===== src/rtl/vga_pkg.sv =====
`default_nettype none
// ============================================================================
//  Module      : vga_pkg
//  Description : Shared 640x480@60 raster timing constants, coordinate widths
//                and the sync bundle carried down the alignment delay line.
//  Revision    : 1.0 - initial release
// ============================================================================
package vga_pkg;

    // Horizontal timing, in pixels
    localparam int H_VISIBLE = 640;
    localparam int H_FP      = 16;
    localparam int H_SYNC    = 96;
    localparam int H_BP      = 48;
    localparam int H_TOTAL   = H_VISIBLE + H_FP + H_SYNC + H_BP;

    // Vertical timing, in lines
    localparam int V_VISIBLE = 480;
    localparam int V_FP      = 10;
    localparam int V_SYNC    = 2;
    localparam int V_BP      = 33;
    localparam int V_TOTAL   = V_VISIBLE + V_FP + V_SYNC + V_BP;

    // Coordinate widths towards the display block
    localparam int X_W = 10;
    localparam int Y_W = 9;

    // Sync/blank bundle; bit order is {hs, vs, blank_n}
    typedef struct packed {
        logic hs;
        logic vs;
        logic blank_n;
    } sync_t;

    // Value shown on the DAC side while nothing has been timed yet
    localparam sync_t SYNC_IDLE = '{hs: 1'b1, vs: 1'b1, blank_n: 1'b0};

    // Sum of the four segments of one timing axis
    function automatic int axis_total(input int vis, input int fp,
                                      input int sync, input int bp);
        return vis + fp + sync + bp;
    endfunction

endpackage : vga_pkg
`default_nettype wire


===== src/rtl/vga_sig_delay.sv =====
`default_nettype none
// ============================================================================
//  Module      : vga_sig_delay
//  Description : DEPTH-deep, 3-bit shift register advancing on i_en. DEPTH=0
//                is a pure wire. Every stage loads RST_VAL on reset.
//  Ports       : clk, rst    - clock, synchronous active-high reset
//                i_en        - shift enable (pixel tick)
//                i_d / o_q   - 3-bit data in / delayed data out
//  Revision    : 1.0 - initial release
// ============================================================================
module vga_sig_delay #(
    parameter int         DEPTH   = 2,
    parameter logic [2:0] RST_VAL = 3'b000
) (
    input  logic       clk,
    input  logic       rst,
    input  logic       i_en,
    input  logic [2:0] i_d,
    output logic [2:0] o_q
);

    generate
        if (DEPTH == 0) begin : g_bypass
            assign o_q = i_d;
        end else begin : g_shift
            logic [DEPTH-1:0][2:0] r_sr;

            always_ff @(posedge clk) begin
                if (rst) begin
                    r_sr <= {DEPTH{RST_VAL}};
                end else if (i_en) begin
                    r_sr[0] <= i_d;
                    for (int i = 1; i < DEPTH; i++) begin
                        r_sr[i] <= r_sr[i-1];
                    end
                end
            end

            assign o_q = r_sr[DEPTH-1];
        end
    endgenerate

endmodule : vga_sig_delay
`default_nettype wire


===== src/rtl/vga_timing_gen.sv =====
`default_nettype none
// ============================================================================
//  Module      : vga_timing_gen
//  Description : VGA raster timing generator. Divides clk into a pixel tick,
//                runs the h/v raster counters, drives pixel coordinates into
//                the display block and produces DAC syncs delayed to line up
//                with the display's colour read latency.
//  Ports       : clk, rst        - system clock, synchronous active-high reset
//                xloc, yloc      - pixel coordinate (0 outside visible area)
//                VGA_CLK         - pixel clock to the DAC
//                VGA_HS, VGA_VS  - active-low syncs, aligned to colour
//                VGA_BLANK_N     - low outside the visible area, aligned
//                VGA_SYNC_N      - constant 0
//                vblank_o        - vertical counter outside visible lines
//                frame_start_o   - one-clk pulse at the raster wrap to (0,0)
//                frame_cnt_o     - completed-frame count, wraps
//  Revision    : 1.0 - initial release
// ============================================================================
module vga_timing_gen
    import vga_pkg::*;
#(
    parameter int H_VISIBLE = vga_pkg::H_VISIBLE,
    parameter int H_FP      = vga_pkg::H_FP,
    parameter int H_SYNC    = vga_pkg::H_SYNC,
    parameter int H_BP      = vga_pkg::H_BP,
    parameter int V_VISIBLE = vga_pkg::V_VISIBLE,
    parameter int V_FP      = vga_pkg::V_FP,
    parameter int V_SYNC    = vga_pkg::V_SYNC,
    parameter int V_BP      = vga_pkg::V_BP,
    parameter int PIX_DIV   = 2,
    parameter int PIPE_DLY  = 2
) (
    input  logic           clk,
    input  logic           rst,
    output logic [X_W-1:0] xloc,
    output logic [Y_W-1:0] yloc,
    output logic           VGA_CLK,
    output logic           VGA_HS,
    output logic           VGA_VS,
    output logic           VGA_BLANK_N,
    output logic           VGA_SYNC_N,
    output logic           vblank_o,
    output logic           frame_start_o,
    output logic [15:0]    frame_cnt_o
);

    localparam int H_TOT = axis_total(H_VISIBLE, H_FP, H_SYNC, H_BP);
    localparam int V_TOT = axis_total(V_VISIBLE, V_FP, V_SYNC, V_BP);
    localparam int DIV_W = $clog2(PIX_DIV);
    localparam int HC_W  = $clog2(H_TOT);
    localparam int VC_W  = $clog2(V_TOT);

    localparam logic [DIV_W-1:0] C_DIV_LAST = DIV_W'(PIX_DIV - 1);
    localparam logic [DIV_W-1:0] C_DIV_HALF = DIV_W'(PIX_DIV / 2);
    localparam logic [HC_W-1:0]  C_H_LAST   = HC_W'(H_TOT - 1);
    localparam logic [HC_W-1:0]  C_H_VIS    = HC_W'(H_VISIBLE);
    localparam logic [HC_W-1:0]  C_HS_FIRST = HC_W'(H_VISIBLE + H_FP);
    localparam logic [HC_W-1:0]  C_HS_LAST  = HC_W'(H_VISIBLE + H_FP + H_SYNC - 1);
    localparam logic [VC_W-1:0]  C_V_LAST   = VC_W'(V_TOT - 1);
    localparam logic [VC_W-1:0]  C_V_VIS    = VC_W'(V_VISIBLE);
    localparam logic [VC_W-1:0]  C_VS_FIRST = VC_W'(V_VISIBLE + V_FP);
    localparam logic [VC_W-1:0]  C_VS_LAST  = VC_W'(V_VISIBLE + V_FP + V_SYNC - 1);

    // ------------------------------------------------------------------
    // Pixel-clock divider
    // ------------------------------------------------------------------
    logic [DIV_W-1:0] r_div_cnt;
    logic [DIV_W-1:0] w_div_nxt;
    logic             w_pix_ce;
    logic             r_vga_clk;

    assign w_pix_ce  = (r_div_cnt == C_DIV_LAST);
    assign w_div_nxt = w_pix_ce ? '0 : r_div_cnt + 1'b1;

    // VGA_CLK is registered from the next divider value so it tracks the
    // current divider phase exactly: high in the second half of each pixel,
    // which puts the pix_ce cycle inside the high phase.
    always_ff @(posedge clk) begin
        if (rst) begin
            r_div_cnt <= '0;
            r_vga_clk <= 1'b0;
        end else begin
            r_div_cnt <= w_div_nxt;
            r_vga_clk <= (w_div_nxt >= C_DIV_HALF);
        end
    end

    // ------------------------------------------------------------------
    // Raster counters, coordinates, vblank and frame bookkeeping
    // ------------------------------------------------------------------
    logic [HC_W-1:0] r_h_cnt;
    logic [VC_W-1:0] r_v_cnt;
    logic [HC_W-1:0] w_h_nxt;
    logic [VC_W-1:0] w_v_nxt;
    logic            w_h_last;
    logic            w_v_last;
    logic [X_W-1:0]  r_xloc;
    logic [Y_W-1:0]  r_yloc;
    logic            r_vblank;
    logic            r_frame_start;
    logic [15:0]     r_frame_cnt;

    assign w_h_last = (r_h_cnt == C_H_LAST);
    assign w_v_last = (r_v_cnt == C_V_LAST);
    assign w_h_nxt  = w_h_last ? '0 : r_h_cnt + 1'b1;
    assign w_v_nxt  = !w_h_last ? r_v_cnt : (w_v_last ? '0 : r_v_cnt + 1'b1);

    // Coordinates are taken from the counter value that was current during
    // the pixel tick, i.e. one tick behind the counters. The sync path has
    // the same one-tick output register, so colour and sync stay aligned.
    always_ff @(posedge clk) begin
        if (rst) begin
            r_h_cnt       <= '0;
            r_v_cnt       <= '0;
            r_xloc        <= '0;
            r_yloc        <= '0;
            r_vblank      <= 1'b0;
            r_frame_start <= 1'b0;
            r_frame_cnt   <= '0;
        end else begin
            r_frame_start <= w_pix_ce && w_h_last && w_v_last;
            if (w_pix_ce) begin
                r_h_cnt  <= w_h_nxt;
                r_v_cnt  <= w_v_nxt;
                // Zero outside the visible area so the first pixel of the
                // next line is already being fetched during hblank.
                r_xloc   <= (r_h_cnt < C_H_VIS) ? X_W'(r_h_cnt) : '0;
                r_yloc   <= (r_v_cnt < C_V_VIS) ? Y_W'(r_v_cnt) : '0;
                r_vblank <= (w_v_nxt >= C_V_VIS);
                if (w_h_last && w_v_last) begin
                    r_frame_cnt <= r_frame_cnt + 16'd1;
                end
            end
        end
    end

    // ------------------------------------------------------------------
    // Raw sync/blank, colour-latency delay line, output register
    // ------------------------------------------------------------------
    sync_t w_raw;
    sync_t w_dly;
    sync_t r_out;

    assign w_raw.hs      = !((r_h_cnt >= C_HS_FIRST) && (r_h_cnt <= C_HS_LAST));
    assign w_raw.vs      = !((r_v_cnt >= C_VS_FIRST) && (r_v_cnt <= C_VS_LAST));
    assign w_raw.blank_n = (r_h_cnt < C_H_VIS) && (r_v_cnt < C_V_VIS);

    vga_sig_delay #(
        .DEPTH   (PIPE_DLY),
        .RST_VAL (SYNC_IDLE)
    ) u_sig_delay (
        .clk  (clk),
        .rst  (rst),
        .i_en (w_pix_ce),
        .i_d  (w_raw),
        .o_q  (w_dly)
    );

    // Updating only on the pixel tick keeps every sync transition on the
    // clk right after pix_ce, never mid-pixel.
    always_ff @(posedge clk) begin
        if (rst) begin
            r_out <= SYNC_IDLE;
        end else if (w_pix_ce) begin
            r_out <= w_dly;
        end
    end

    assign xloc          = r_xloc;
    assign yloc          = r_yloc;
    assign VGA_CLK       = r_vga_clk;
    assign VGA_HS        = r_out.hs;
    assign VGA_VS        = r_out.vs;
    assign VGA_BLANK_N   = r_out.blank_n;
    assign VGA_SYNC_N    = 1'b0;
    assign vblank_o      = r_vblank;
    assign frame_start_o = r_frame_start;
    assign frame_cnt_o   = r_frame_cnt;

endmodule : vga_timing_gen
`default_nettype wire


===== config.mk =====
export PLATFORM = asap7
export DESIGN_NAME = vga_timing_gen
export DESIGN_NICKNAME = d
export VERILOG_FILES = /design/src/rtl/vga_pkg.sv /design/src/rtl/vga_sig_delay.sv /design/src/rtl/vga_timing_gen.sv
export SDC_FILE = /design/constraint.sdc
export NUM_CORES = 1
export LEC_CHECK = 0
export BUFFER_PORTS_ARGS = -buffer_cell BUFx2_ASAP7_75t_R
export CAP_MARGIN = 20
export CORE_ASPECT_RATIO = 1.1
export CORE_MARGIN = 1.2
export CORE_UTILIZATION = 52
export CORNER = WC
export CTS_BUF_LIST = BUFx8_ASAP7_75t_R
export CTS_CLUSTER_SIZE = 14
export DETAILED_ROUTE_END_ITERATION = 10
export GPL_TIMING_DRIVEN = 0
export PLACE_DENSITY_LB_ADDON = 0.08
export RECOVER_POWER = 100
export SYNTH_ARGS = -nofsm -noshare
export SYNTH_HDL_FRONTEND = slang
export SYNTH_SLANG_ARGS = --single-unit

===== constraint.sdc =====
# times in ps, capacitances in fF
create_clock -name clk -period 840 [get_ports clk]
set_input_delay 42 -clock clk [delete_from_list [all_inputs] [get_ports clk]]
set_output_delay 42 -clock clk [all_outputs]
set_load 2 [all_outputs]

Yosys cells after proc, flatten, opt, wreduce, memory -nomap -nowiden
Cells that the tools add are included.

word-level totals
  register bits = 68
  output and inout bits = 42

cells by class
  $add $sub $neg = 4
  magnitude comparators = 8
  equal/unequal tests = 2
  mux-type cells = 6
  reductions and logical operators = 9

operator list
  operator                                                          count
  2-to-1 mux 10 bit                                                 4
  adder 10 x 1 -> 10 bit (second input constant)                    2
  equality test 10 bit (second input constant)                      2
  >= comparator 10 x 9 -> 1 bit (second input constant)             2
  adder 16 x 1 -> 16 bit (second input constant)                    1
  >= comparator 10 bit (second input constant)                      1
  less-or-equal comparator 10 bit (second input constant)           1
  less-or-equal comparator 10 x 9 -> 1 bit (second input constant)  1
  less-than comparator 10 bit (second input constant)               1
  less-than comparator 10 x 9 -> 1 bit (second input constant)      1
  2-to-1 mux 9 bit                                                  1
  logical AND 1 bit                                                 6
  logical NOT 1 bit                                                 2
  AND reduction 2 bit                                               1
  adder 1 bit (second input constant)                               1
  >= comparator 1 bit (second input constant)                       1
  2-to-1 mux 1 bit                                                  1

Logic depth before layout (Yosys ltp)
Gate-level depths: netlist (run 1).

  depth after elaboration = 4
  depth in mapped cells = 7
  mapped depth without buffers = 5

Cells and area by module
Synthesis (run 1) repeated with hierarchy kept, for this count alone.

unflattened totals
  cell total of the unflattened synthesis = 368
  area, all modules = 47.939 um^2

by module, submodules not included
  module          instances  cells an instance  area each (um^2)
  vga_timing_gen  1          336                44.032
  vga_sig_delay   1          32                 3.907

Worst setup path after synthesis (run 1)
Ideal clock, no wire load.

  path kind = flip-flop to flip-flop
  start = register r_h_cnt[0]
  end = register r_v_cnt[7]
  setup time = 27.6 ps
  data arrival time = 454.5 ps
  required time = 812.4 ps
  path slack = 357.9 ps
  stages on the path, launching flop included = 7
  clock period less this slack = 482.1 ps
  cell sequence = DFFHQNx1 OR4x1 OR5x1 BUFx6f OR5x1 XOR2x2 AND2x4

between the ends
  cells in the longest elaborated chain, start to end = 2

RTL lines
  element                 RTL line               source
  from (decl)             vga_timing_gen.sv:91   logic [HC_W-1:0] r_h_cnt;
  from (signal assigned)  vga_timing_gen.sv:123  r_h_cnt <= w_h_nxt;
  equality test 10 bit    vga_timing_gen.sv:103  assign w_h_last = (r_h_cnt == C_H_LAST);
  2-to-1 mux 10 bit       vga_timing_gen.sv:106  assign w_v_nxt = !w_h_last ? r_v_cnt : (w_v_last ? '0 : r_v_cnt + 1'b1);
  to (signal assigned)    vga_timing_gen.sv:124  r_v_cnt <= w_v_nxt;
  to (decl)               vga_timing_gen.sv:92   logic [VC_W-1:0] r_v_cnt;

No other way between the ends.
A chain may end at the register's enable or synchronous reset.

Worst setup path in the final report (run 1)
Same ends and word-level chain as after synthesis.

==> flow_summary.toml, run 1 <==
[status]
run_status = "complete, no violations"

[detailed_routing]
via_per_inst = 6.419
drt.antenna.violating_nets = 0
drt_wl_total_um = 792
drc = 0
vias = 3049
dr.first_iter.drc_count = 82
routed_wire_length_per_instance_um = 1.667
firstDrtPassIters = 2

[clocking]
clk-insertion-delay-late_ps = 75
htreeDepth = 3
tritoncts = "done"
cts_setup_buffers = 0
maximum_clock_path_buffer_count = 2
cts_clk_pin_slew_worst_paths_ps = 22
cts_hold_buf = 0
cts_num_sinks = 67
cts.repair.resized = 0
tritoncts.num_buffers = 9
clockRootBuffer = "BUFx8"

[sta]
timing_max_transition_violations_final = 0
timing.clock.skew_ps = 4.398
period_minus_slack_ps = 517.9
hold_viol = 0
timing.hold.ws_ps = 41.89
setup_viol = 0
timing.fmax_ghz = 1.931
tns_ps = 0
worstMarginPinSlew_ps = 162.7
timing.slew.headroom = 0.4915
timing.final.crit_share = 0.6166
rsz0062_at_grt = "no"

[final_layout]
antenna-diode-count = 0
finish.utilization = 0.6328
layout.nets = 403
area_delta_synth_final_pct = 15.93
post_layout_nonfiller_instances = 475
final_design_area_no_fill_sq_um = 52.95
fraction_of_layout_instances_using_a_drive_strength_above_1 = 0.3407

[logic_synthesis]
syn_nets = 350
postSynthRegisterBits = 67
synth_most_common_cell = "DFFHQNx1"
synth.yosys.warnings = 1
synth_async_sr_flop_share = 0
synth.cells.most_frequent = "DFFHQNx1 (67), INVx1 (56), AND2x2 (22), BUFx2 (22), OR4x1 (18)"
syn_inst = 348
mappedNetlistArea_sq_um = 45.68
ys_top_cells_by_area = "DFFHQNx1 (43%), INVx1 (5.4%), OAI22x1 (4.8%), AND2x2 (4.2%), OR4x1 (4.0%)"
synth_sequential_area_ratio = 0.4277
synthDistinctLibCells = 32
share_of_the_synthesized_area_in_the_top_cell_type = 0.4277
primary_flip_flop_cell_chosen_by_synthesis_mapping = "DFFHQNx1"
avgSynthCellArea_sq_um = 0.1313
post-synth-top-area-cell = "DFFHQNx1"

[die]
core_area_sq_um = 83.69
initial_cell_density_of_the_core = 0.5458
num_rows = 35
die_area_sq_um = 138.6
floorplan_die_width_um = 11.34
boundaryPins = 44
die_h_um = 12.23

[power_and_ir_drop]
p_leak_uw = 0.7188
power-per-cell-area_nw_per_um2 = 2782
power.ir.vdd_worst_mv = 0.7818

[place]
numPlacedInstances = 460
port-buffer-count = 42
routabilityCongestion = 0.5266
postPlaceCellArea_sq_um = 50.78
dp.final_hpwl_um = 584.6

[setup_path]
worstReg2RegStart = "r_h_cnt[0]"
crit_path_max_fanout = 10
worst-endpoint-arrival_ps = 575
worstPathCellList = "OR4x1 -> OR5x1 -> BUFx2 -> OR5x1 -> XOR2x2 -> AND2x4"
path_class = "flop to flop"
reg2reg_to = "r_v_cnt[7]"
delay_of_the_slowest_cell_on_the_worst_path_ps = 111
setup.worst_path.start_class = "flop"
r2r_cells = 6
cp-end-kind = "flop"
crit_path_top_delay_cell = "DFFHQNx1"
crit_path_frequent_cell = "OR5x1"
ff2ff_setup_slack_ps = 322
worst_ep_required_time_ps = 897

[global_routing]
first_global_vias = 2803
grt_max_degree = 11
groute.usage.overall = 0.07271
grt_remaining_overflow = 0
grt_first_pass_wirelength_mm = 1.294

[min_path]
hold-path-endpoint = "r_v_cnt[0]"
holdPathStages = 3
kind_of_path_behind_the_tightest_hold_check = "input port to flop"
worstHoldStart = "rst"

[flow_run]
drv.max_cap_violation_count = 0
==> worst max-delay path by stage <==
stage	from	to	slack, ps	depth (start not counted)
after floorplan	r_h_cnt[0]	r_v_cnt[7]	358	6
after global placement	r_h_cnt[0]	r_v_cnt[7]	338	6
after detailed placement	r_h_cnt[0]	r_v_cnt[7]	334	6
after CTS	r_h_cnt[0]	r_v_cnt[7]	336	6
after global routing	r_h_cnt[0]	r_v_cnt[7]	311	6
final	r_h_cnt[0]	r_v_cnt[7]	322	6
==> worst max-delay path, delay by kind of cell, from the launching register on <==
family	cells	cell delay, ps
xor gates and xnor gates	1	55
buffers and inverters	1	56
DFF	1	111
and+or+nand+nor	4	277
==> where the power goes <==
part	internal [uW]	switching (uW)
combinational	2.10	4.11
sequential	75.3	0.600
clock	38.5	26.0
==> cell families after synthesis <==
kind of cell | count (synthesis) | synth area share
other | 1 | 0.0009575
AND/OR/NAND/NOR | 135 | 0.2860
AO/OA/AOI/OAI | 48 | 0.1331
XOR/XNOR | 16 | 0.05650
buffers and inverters | 81 | 0.09575
flip-flops | 67 | 0.4277
==> sequential cells by signal, summed over array words and instances, names as in the netlist <==
register	count
frame_cnt_o	16
r_h_cnt	10
r_v_cnt	10
xloc	10
yloc	9
u_sig_delay.g_shift.r_sr	3
u_sig_delay.o_q	3
VGA_BLANK_N	1
VGA_HS	1
VGA_VS	1
frame_start_o	1
r_div_cnt	1
vblank_o	1
==> through the flow <==
stage | power [uW] | setup WS [ps]
final | 147.3 | 322.1
after CTS | 147.9 | 336.2
after global placement | 85.30 | 338.4
after floorplan | 83.93 | 357.9
after detailed placement | 85.31 | 333.9
after global routing | 150.7 | 311.4
==> routing by layer <==
| metal | up-vias | routed length (um) | global-route usage |
|---|---|---|---|
| M1 | 1263 | - | - |
| M2 | 1639 | 319 | 0.1595 |
| M3 | 118 | 383 | 0.1419 |
| M4 | 29 | 62 | 0.02427 |
| M5 | 0 | 26 | 0.03000 |
| M6 | 0 | 0 | 0 |
| M7 | - | 0 | 0 |
==> cell usage in the layout, fill, tap and decap left out <==
| master | instances |
|---|---|
| DFFHQNx1 | 67 |
| BUFx2 | 66 |
| INVx1 | 58 |
| AND2x2 | 22 |
| OR4x1 | 18 |
| AND3x1 | 17 |
| NAND2x1 | 16 |
| OAI22x1 | 15 |
| AND4x1 | 14 |
| OR3x1 | 13 |
| BUFx8 | 12 |
| NOR2x1 | 10 |
| OR2x2 | 10 |
| XNOR2x2 | 10 |
| AO21x1 | 9 |
| OA21x2 | 6 |
| OAI21x1 | 6 |
| AOI211x1 | 5 |
| XOR2x2 | 5 |
| AND5x1 | 4 |
| NOR3x1 | 4 |
| NAND3x1 | 3 |
| OR5x1 | 3 |
| OA211x2 | 3 |
| AOI21x1 | 2 |
| BUFx3 | 1 |
| AO32x1 | 1 |
| AND2x4 | 1 |
| XNOR2x1 | 1 |
| OA31x2 | 1 |
| TIELOx1 | 1 |
| INVx4 | 1 |
==> cell type report <==
class / instances / area (sq um)
buffer: 25 / 1.837
timing repair buffer: 42 / 3.062
tie: 1 / 0.04374
sequential: 67 / 19.54
multi-input combinational: 199 / 21.71
inverter: 56 / 2.449
clock buffer: 12 / 2.100
fill: 482 / 30.73
tap: 70 / 2.041
clock inverter: 3 / 0.1750
No activity file was read; power rests on OpenSTA's default activity.
==> inputs of run 2 (changes only) <==
Settings changed: ABC_AREA set to 1.
Clock period 840 ps to 531 ps, I/O delays scaled along.
==> run 2 against run 1 <==
Worst setup slack got worse by 260 ps. Critical path depth is 3 higher. Flip-flop and latch count unchanged. Clock power up 51%. Cell count rose by 19%. Cell area rose by 14%. Area after synthesis grew 16%. Via count rose by 16%. Synthesized cell count up 25%. Highest routed layer unchanged.
==> flow_summary.toml, run 2 <==
[status]
run_status = "complete, no violations"

[power_and_ir_drop]
p_leak_uw = 0.7990
power-per-cell-area_nw_per_um2 = 3817
power.ir.vdd_worst_mv = 1.569

[logic_synthesis]
ys_top_cells_by_area = "DFFHQNx1 (37%), NAND2x1 (8.2%), NOR2x1 (6.9%), INVx1 (6.2%), AOI21x1 (5.9%)"
synth_async_sr_flop_share = 0
synth_most_common_cell = "INVx1"
mappedNetlistArea_sq_um = 53.06
share_of_the_synthesized_area_in_the_top_cell_type = 0.3682
synth_sequential_area_ratio = 0.3682
synthDistinctLibCells = 33
avgSynthCellArea_sq_um = 0.1217
post-synth-top-area-cell = "DFFHQNx1"
syn_nets = 438
synth.cells.most_frequent = "INVx1 (75), DFFHQNx1 (67), NAND2x1 (50)"
postSynthRegisterBits = 67
syn_inst = 436
synth.yosys.warnings = 1
primary_flip_flop_cell_chosen_by_synthesis_mapping = "DFFHQNx1"

[die]
die_area_sq_um = 156.3
die_h_um = 12.99
core_area_sq_um = 98.07
num_rows = 38
initial_cell_density_of_the_core = 0.5410
boundaryPins = 44
floorplan_die_width_um = 12.03

[place]
post-place-ws_ps = 88.86
dp.final_hpwl_um = 703.4
port-buffer-count = 41
routabilityCongestion = 0.5089

[final_layout]
antenna-diode-count = 0
num-fill-cells = 561
fraction_of_layout_instances_using_a_drive_strength_above_1 = 0.2729
layout.cells.most_common = "INVx1"
multiInputGateArea_sq_um = 26.24
layout.nets = 490
area_delta_synth_final_pct = 13.35
area_taken_by_flip_flops_and_latches_sq_um = 19.54
largest_register_ff_count = 16
mostFrequentLayoutCells = "INVx1 (84), BUFx2 (76), DFFHQNx1 (67)"

[sta]
timing_max_transition_violations_final = 0
layout_setup_ws_ps = 64.85
timing.clock.skew_ps = 4.015
timing.slew.headroom = 0.5385
hold_viol = 0
setup_viol = 0
timing.fmax_ghz = 2.145
rsz0062_at_grt = "no"
worstMarginPinSlew_ps = 147.7
period_minus_slack_ps = 466.2
timing.final.crit_share = 0.8779
tns_ps = 0

[detailed_routing]
drt.antenna.violating_nets = 0
dr.first_iter.drc_count = 59
drc = 0
firstDrtPassIters = 3
m3_wirelength_um = 462
wl_m4_um = 67
wl_m2_um = 370
vias = 3528
routed.top_layer = "M5"
drt_wl_total_um = 929
routed_wire_length_per_instance_um = 1.638
via_per_inst = 6.222

[min_path]
holdPathStages = 4
worstHoldStart = "rst"
hold-path-endpoint = "r_h_cnt[8]"
kind_of_path_behind_the_tightest_hold_check = "input port to flop"

[setup_path]
delay_of_the_slowest_cell_on_the_worst_path_ps = 100
worstPathCellList = "NOR2x2 -> NAND2x1 -> INVx1 -> AND3x1 -> BUFx6f -> NAND2x1 -> NOR2x1 -> AO21x1 -> AND2x2"
reg2reg_to = "r_v_cnt[4]"
crit_start = "r_h_cnt[0]"
crit_path_frequent_cell = "NAND2x1"
path_class = "flop to flop"
worst_ep_required_time_ps = 600
crit_path_top_delay_cell = "DFFHQNx1"
setup.worst_path.start_class = "flop"
crit_path_max_fanout = 10
cp-end-kind = "flop"
worstReg2RegStart = "r_h_cnt[0]"
r2r_cells = 9
worst-endpoint-arrival_ps = 536
ff2ff_setup_slack_ps = 65

[clocking]
clk-insertion-delay-late_ps = 75
htreeDepth = 3
tritoncts.num_buffers = 9
cts_setup_buffers = 0
clockRootBuffer = "BUFx8"
cts.repair.resized = 0
cts_hold_buf = 0
cts_clk_pin_slew_worst_paths_ps = 22
tritoncts = "done"
cts_num_sinks = 67
maximum_clock_path_buffer_count = 2

[global_routing]
grt_remaining_overflow = 0
groute.usage.overall = 0.07609
grt_first_pass_wirelength_mm = 1.547
grt_max_degree = 11
first_global_vias = 3407

[flow_run]
drv.max_cap_violation_count = 0
[run 2: cells by family after synthesis]
group / synth area share
compound gates: 0.1959
xor+xnor: 0.04534
buf+inv: 0.1341
flops: 0.3682
other cells: 0.0008244
simple gates: 0.2556
[run 2: area by class of cell]
class                      instances  share of cell area
clock buffer                      11             0.03200
sequential                        67              0.3248
timing repair buffer              41             0.04970
tie                                1           0.0007273
tap                               76             0.03685
multi-input combinational        244              0.4364
inverter                          86             0.06473
clock inverter                     3            0.003152
buffer                            38             0.05164
[run 2: worst max-delay path: cells and delay by family, from the launching register on]
kind,cells,cell delay [ps]
AND/OR/NAND/NOR,6,247
flip-flops,1,100
buffers and inverters,2,71
AO/OA/AOI/OAI,1,39
[run 2: power by group]
group | internal (uW) | switching [uW] | total [uW]
combinational | 3.53 | 7.59 | 11.7
sequential | 119 | 0.950 | 120
clock | 56.1 | 41.4 | 97.6
[run 2: worst max path at each step]
stage / cells after the start / slack (ps) / to
floorplan: 10 / 120 / frame_cnt_o[15]
global placement: 10 / 91 / frame_cnt_o[15]
detailed placement: 10 / 89 / frame_cnt_o[13]
CTS: 10 / 88 / frame_cnt_o[13]
global route: 9 / 43 / r_v_cnt[4]
finish: 9 / 65 / r_v_cnt[4]
[run 2: metal layers]
metal / up-vias / GRT usage
M4: 34 / 0.02529
M6: 0 / 0
M1: 1474 / -
M2: 1889 / 0.1621
M5: 0 / 0.02394
M3: 131 / 0.1585
M7: - / 0
[run 2: metrics by stage]
step / hold slack (ps) / instance area, sq um / cells / utilization / total power [uW]
after floorplan: 78.88 / 53.06 / 436 / - / 133.7
after global placement: 81.18 / 58.26 / 553 / 0.5941 / 135.9
after detailed placement: 82.17 / 58.26 / 553 / 0.5941 / 136.0
after CTS: 26.03 / 60.38 / 567 / 0.6157 / 230.5
after global routing: 26.87 / 60.14 / 567 / 0.6133 / 235.4
final: 26.90 / 60.14 / 567 / 0.6133 / 229.5
==> inputs of run 3 (changes only) <==
Settings changed: ABC_AREA 1 to unset, CTS_BUF_LIST BUFx8_ASAP7_75t_R to BUFx4_ASAP7_75t_R BUFx8_ASAP7_75t_R BUFx16f_ASAP7_75t_R, MAX_ROUTING_LAYER set to M5.
==> run 3 against run 2 <==
Clock-buffer cell count is 4 higher. Largest cell class unchanged. Die area is 11% lower. Sequential power hardly changed. Highest routed layer unchanged. Critical endpoint is now r_v_cnt[7].
==> flow_summary.toml, run 3 (synthesis gave the netlist of run 1 again) <==
[power_and_ir_drop]
power_uw = 222.6
internal_power_uw = 175.5
combinational_power_share = 0.046
p_leak_uw = 0.7153
power-per-cell-area_nw_per_um2 = 4223
clkPwrFrac = 0.417
p_sw_uw = 46.45
sw_frac_of_total = 0.2086
power.ir.vdd_worst_mv = 1.101
sequentialPowerShare = 0.537

[min_path]
hold-path-endpoint = "r_v_cnt[0]"
worstHoldStart = "rst"
holdPathStages = 3
kind_of_path_behind_the_tightest_hold_check = "input port to flop"

[setup_path]
r2r_cells = 6
worstReg2RegStart = "r_h_cnt[0]"
cp-end-kind = "flop"
path_class = "flop to flop"
worst-endpoint-arrival_ps = 577
setup.worst_path.start_class = "flop"
worst_ep_required_time_ps = 602
crit_path_max_fanout = 10
reg2reg_to = "r_v_cnt[7]"
ff2ff_setup_slack_ps = 25

[clocking]
tritoncts.num_buffers = 9
cts.repair.resized = 0
cts_clk_pin_slew_worst_paths_ps = 33
htreeDepth = 3
cts_setup_buffers = 0
clk-insertion-delay-late_ps = 90
clockRootBuffer = "BUFx4"
maximum_clock_path_buffer_count = 2
cts_num_sinks = 67
tritoncts = "done"
cts_hold_buf = 0

[place]
port-buffer-count = 42
post-place-ws_ps = 24.85
routabilityCongestion = 0.5740
dp.final_hpwl_um = 584.6

[sta]
period_minus_slack_ps = 505.5
timing_max_transition_violations_final = 0
worstMarginPinSlew_ps = 164.6
tns_ps = 0
timing.clock.skew_ps = 5.973
hold_viol = 0
timing.hold.ws_ps = 7.905
layout_setup_ws_ps = 25.48
rsz0062_at_grt = "no"
timing.slew.headroom = 0.4856
timing.final.crit_share = 0.9520
setup_viol = 0
timing.fmax_ghz = 1.978

[global_routing]
first_global_vias = 2768
groute.usage.overall = 0.09297
grt_max_degree = 11
grt_first_pass_wirelength_mm = 1.273
grt_remaining_overflow = 0

[final_layout]
fraction_of_layout_instances_using_a_drive_strength_above_1 = 0.3457
area_delta_synth_final_pct = 15.42
largest_register_ff_count = 16
layout.nets = 403
layout.cells.most_common = "DFFHQNx1"
mostFrequentLayoutCells = "DFFHQNx1 (67), BUFx2 (65), INVx1 (56)"
antenna-diode-count = 0
num-fill-cells = 480

[detailed_routing]
drt.antenna.violating_nets = 0
dr.first_iter.drc_count = 77
drc = 0
via_per_inst = 6.236
firstDrtPassIters = 4
drt_wl_total_um = 783
vias = 2962
routed_wire_length_per_instance_um = 1.648

[status]
run_status = "complete, no violations"

[die]
num_rows = 35
core_area_sq_um = 83.69
initial_cell_density_of_the_core = 0.5458
die_area_sq_um = 138.6
boundaryPins = 44
die_h_um = 12.23
floorplan_die_width_um = 11.34

[flow_run]
drv.max_cap_violation_count = 0
==> run 3: cell count changes in the layout (fill, tap and decap cells not counted), sizes merged, moves of 10 or more <==
cell / change
OR3: +11
AO32: -19
XNOR2: +11
NOR2: -34
OR4: +18
XOR2: -10
NAND2: -36
OR2: +10
AOI21: -25
INV: -33
OAI22: +11
AND2: +14
==> run 3: final cells by class <==
type	instances	area, sq um	area share
buffer	25	1.910	0.03623
timing repair buffer	42	3.062	0.05808
tie	1	0.04374	0.0008296
sequential	67	19.54	0.3706
clock buffer	15	1.968	0.03733
tap	70	2.041	0.03872
inverter	56	2.449	0.04646
multi-input combinational	199	21.71	0.4118
==> run 3: power by group through the flow <==
| stage | Combinational, uW | Sequential [uW] | Clock (uW) |
|---|---|---|---|
| 3_3_place_gp | 10.4 | 124 | 0 |
| 6_report | 10.3 | 120 | 92.7 |
| 2_1_floorplan | 8.38 | 124 | 0 |
| 5_1_grt | 11.0 | 120 | 97.5 |
| 4_1_cts | 10.4 | 120 | 93.6 |
| 3_5_place_dp | 10.4 | 124 | 0 |
==> run 3: routing by layer <==
layer	part of all wire	GRT usage	vias up	wire (um)
M1	-	-	1263	-
M2	0.42	0.1619	1554	329
M3	0.48	0.1392	109	376
M4	0.066	0.02072	36	52
M5	0.031	0.02673	0	24
M6	0	-	0	0
M7	0	-	-	0
==> run 3: worst max-delay path by stage <==
| stage | from | end | slack (ps) | cells after the start |
|---|---|---|---|---|
| 5_1_grt | r_h_cnt[0] | r_v_cnt[7] | 12 | 6 |
| 2_1_floorplan | r_h_cnt[0] | r_v_cnt[7] | 49 | 6 |
| 3_5_place_dp | r_h_cnt[0] | r_v_cnt[7] | 25 | 6 |
| 6_report | r_h_cnt[0] | r_v_cnt[7] | 25 | 6 |
| 3_3_place_gp | r_h_cnt[0] | r_v_cnt[7] | 29 | 6 |
| 4_1_cts | r_h_cnt[0] | r_v_cnt[7] | 23 | 6 |
==> run 3: through the flow <==
step                      utilization  cells  instance area, sq um
after global routing           0.6300    475                 52.72
after global placement         0.6068    460                 50.78
after floorplan                     -    348                 45.68
after detailed placement       0.6068    460                 50.78
final                          0.6300    475                 52.72
after CTS                      0.6303    475                 52.75
==> run 3: critical path, cell delays in order, from the launching register on <==
cell and delay (ps):
DFFHQNx1 113, OR4x1 85, OR5x1 89, BUFx6f 42, OR5x1 76, XOR2x2 54
AND2x4 26
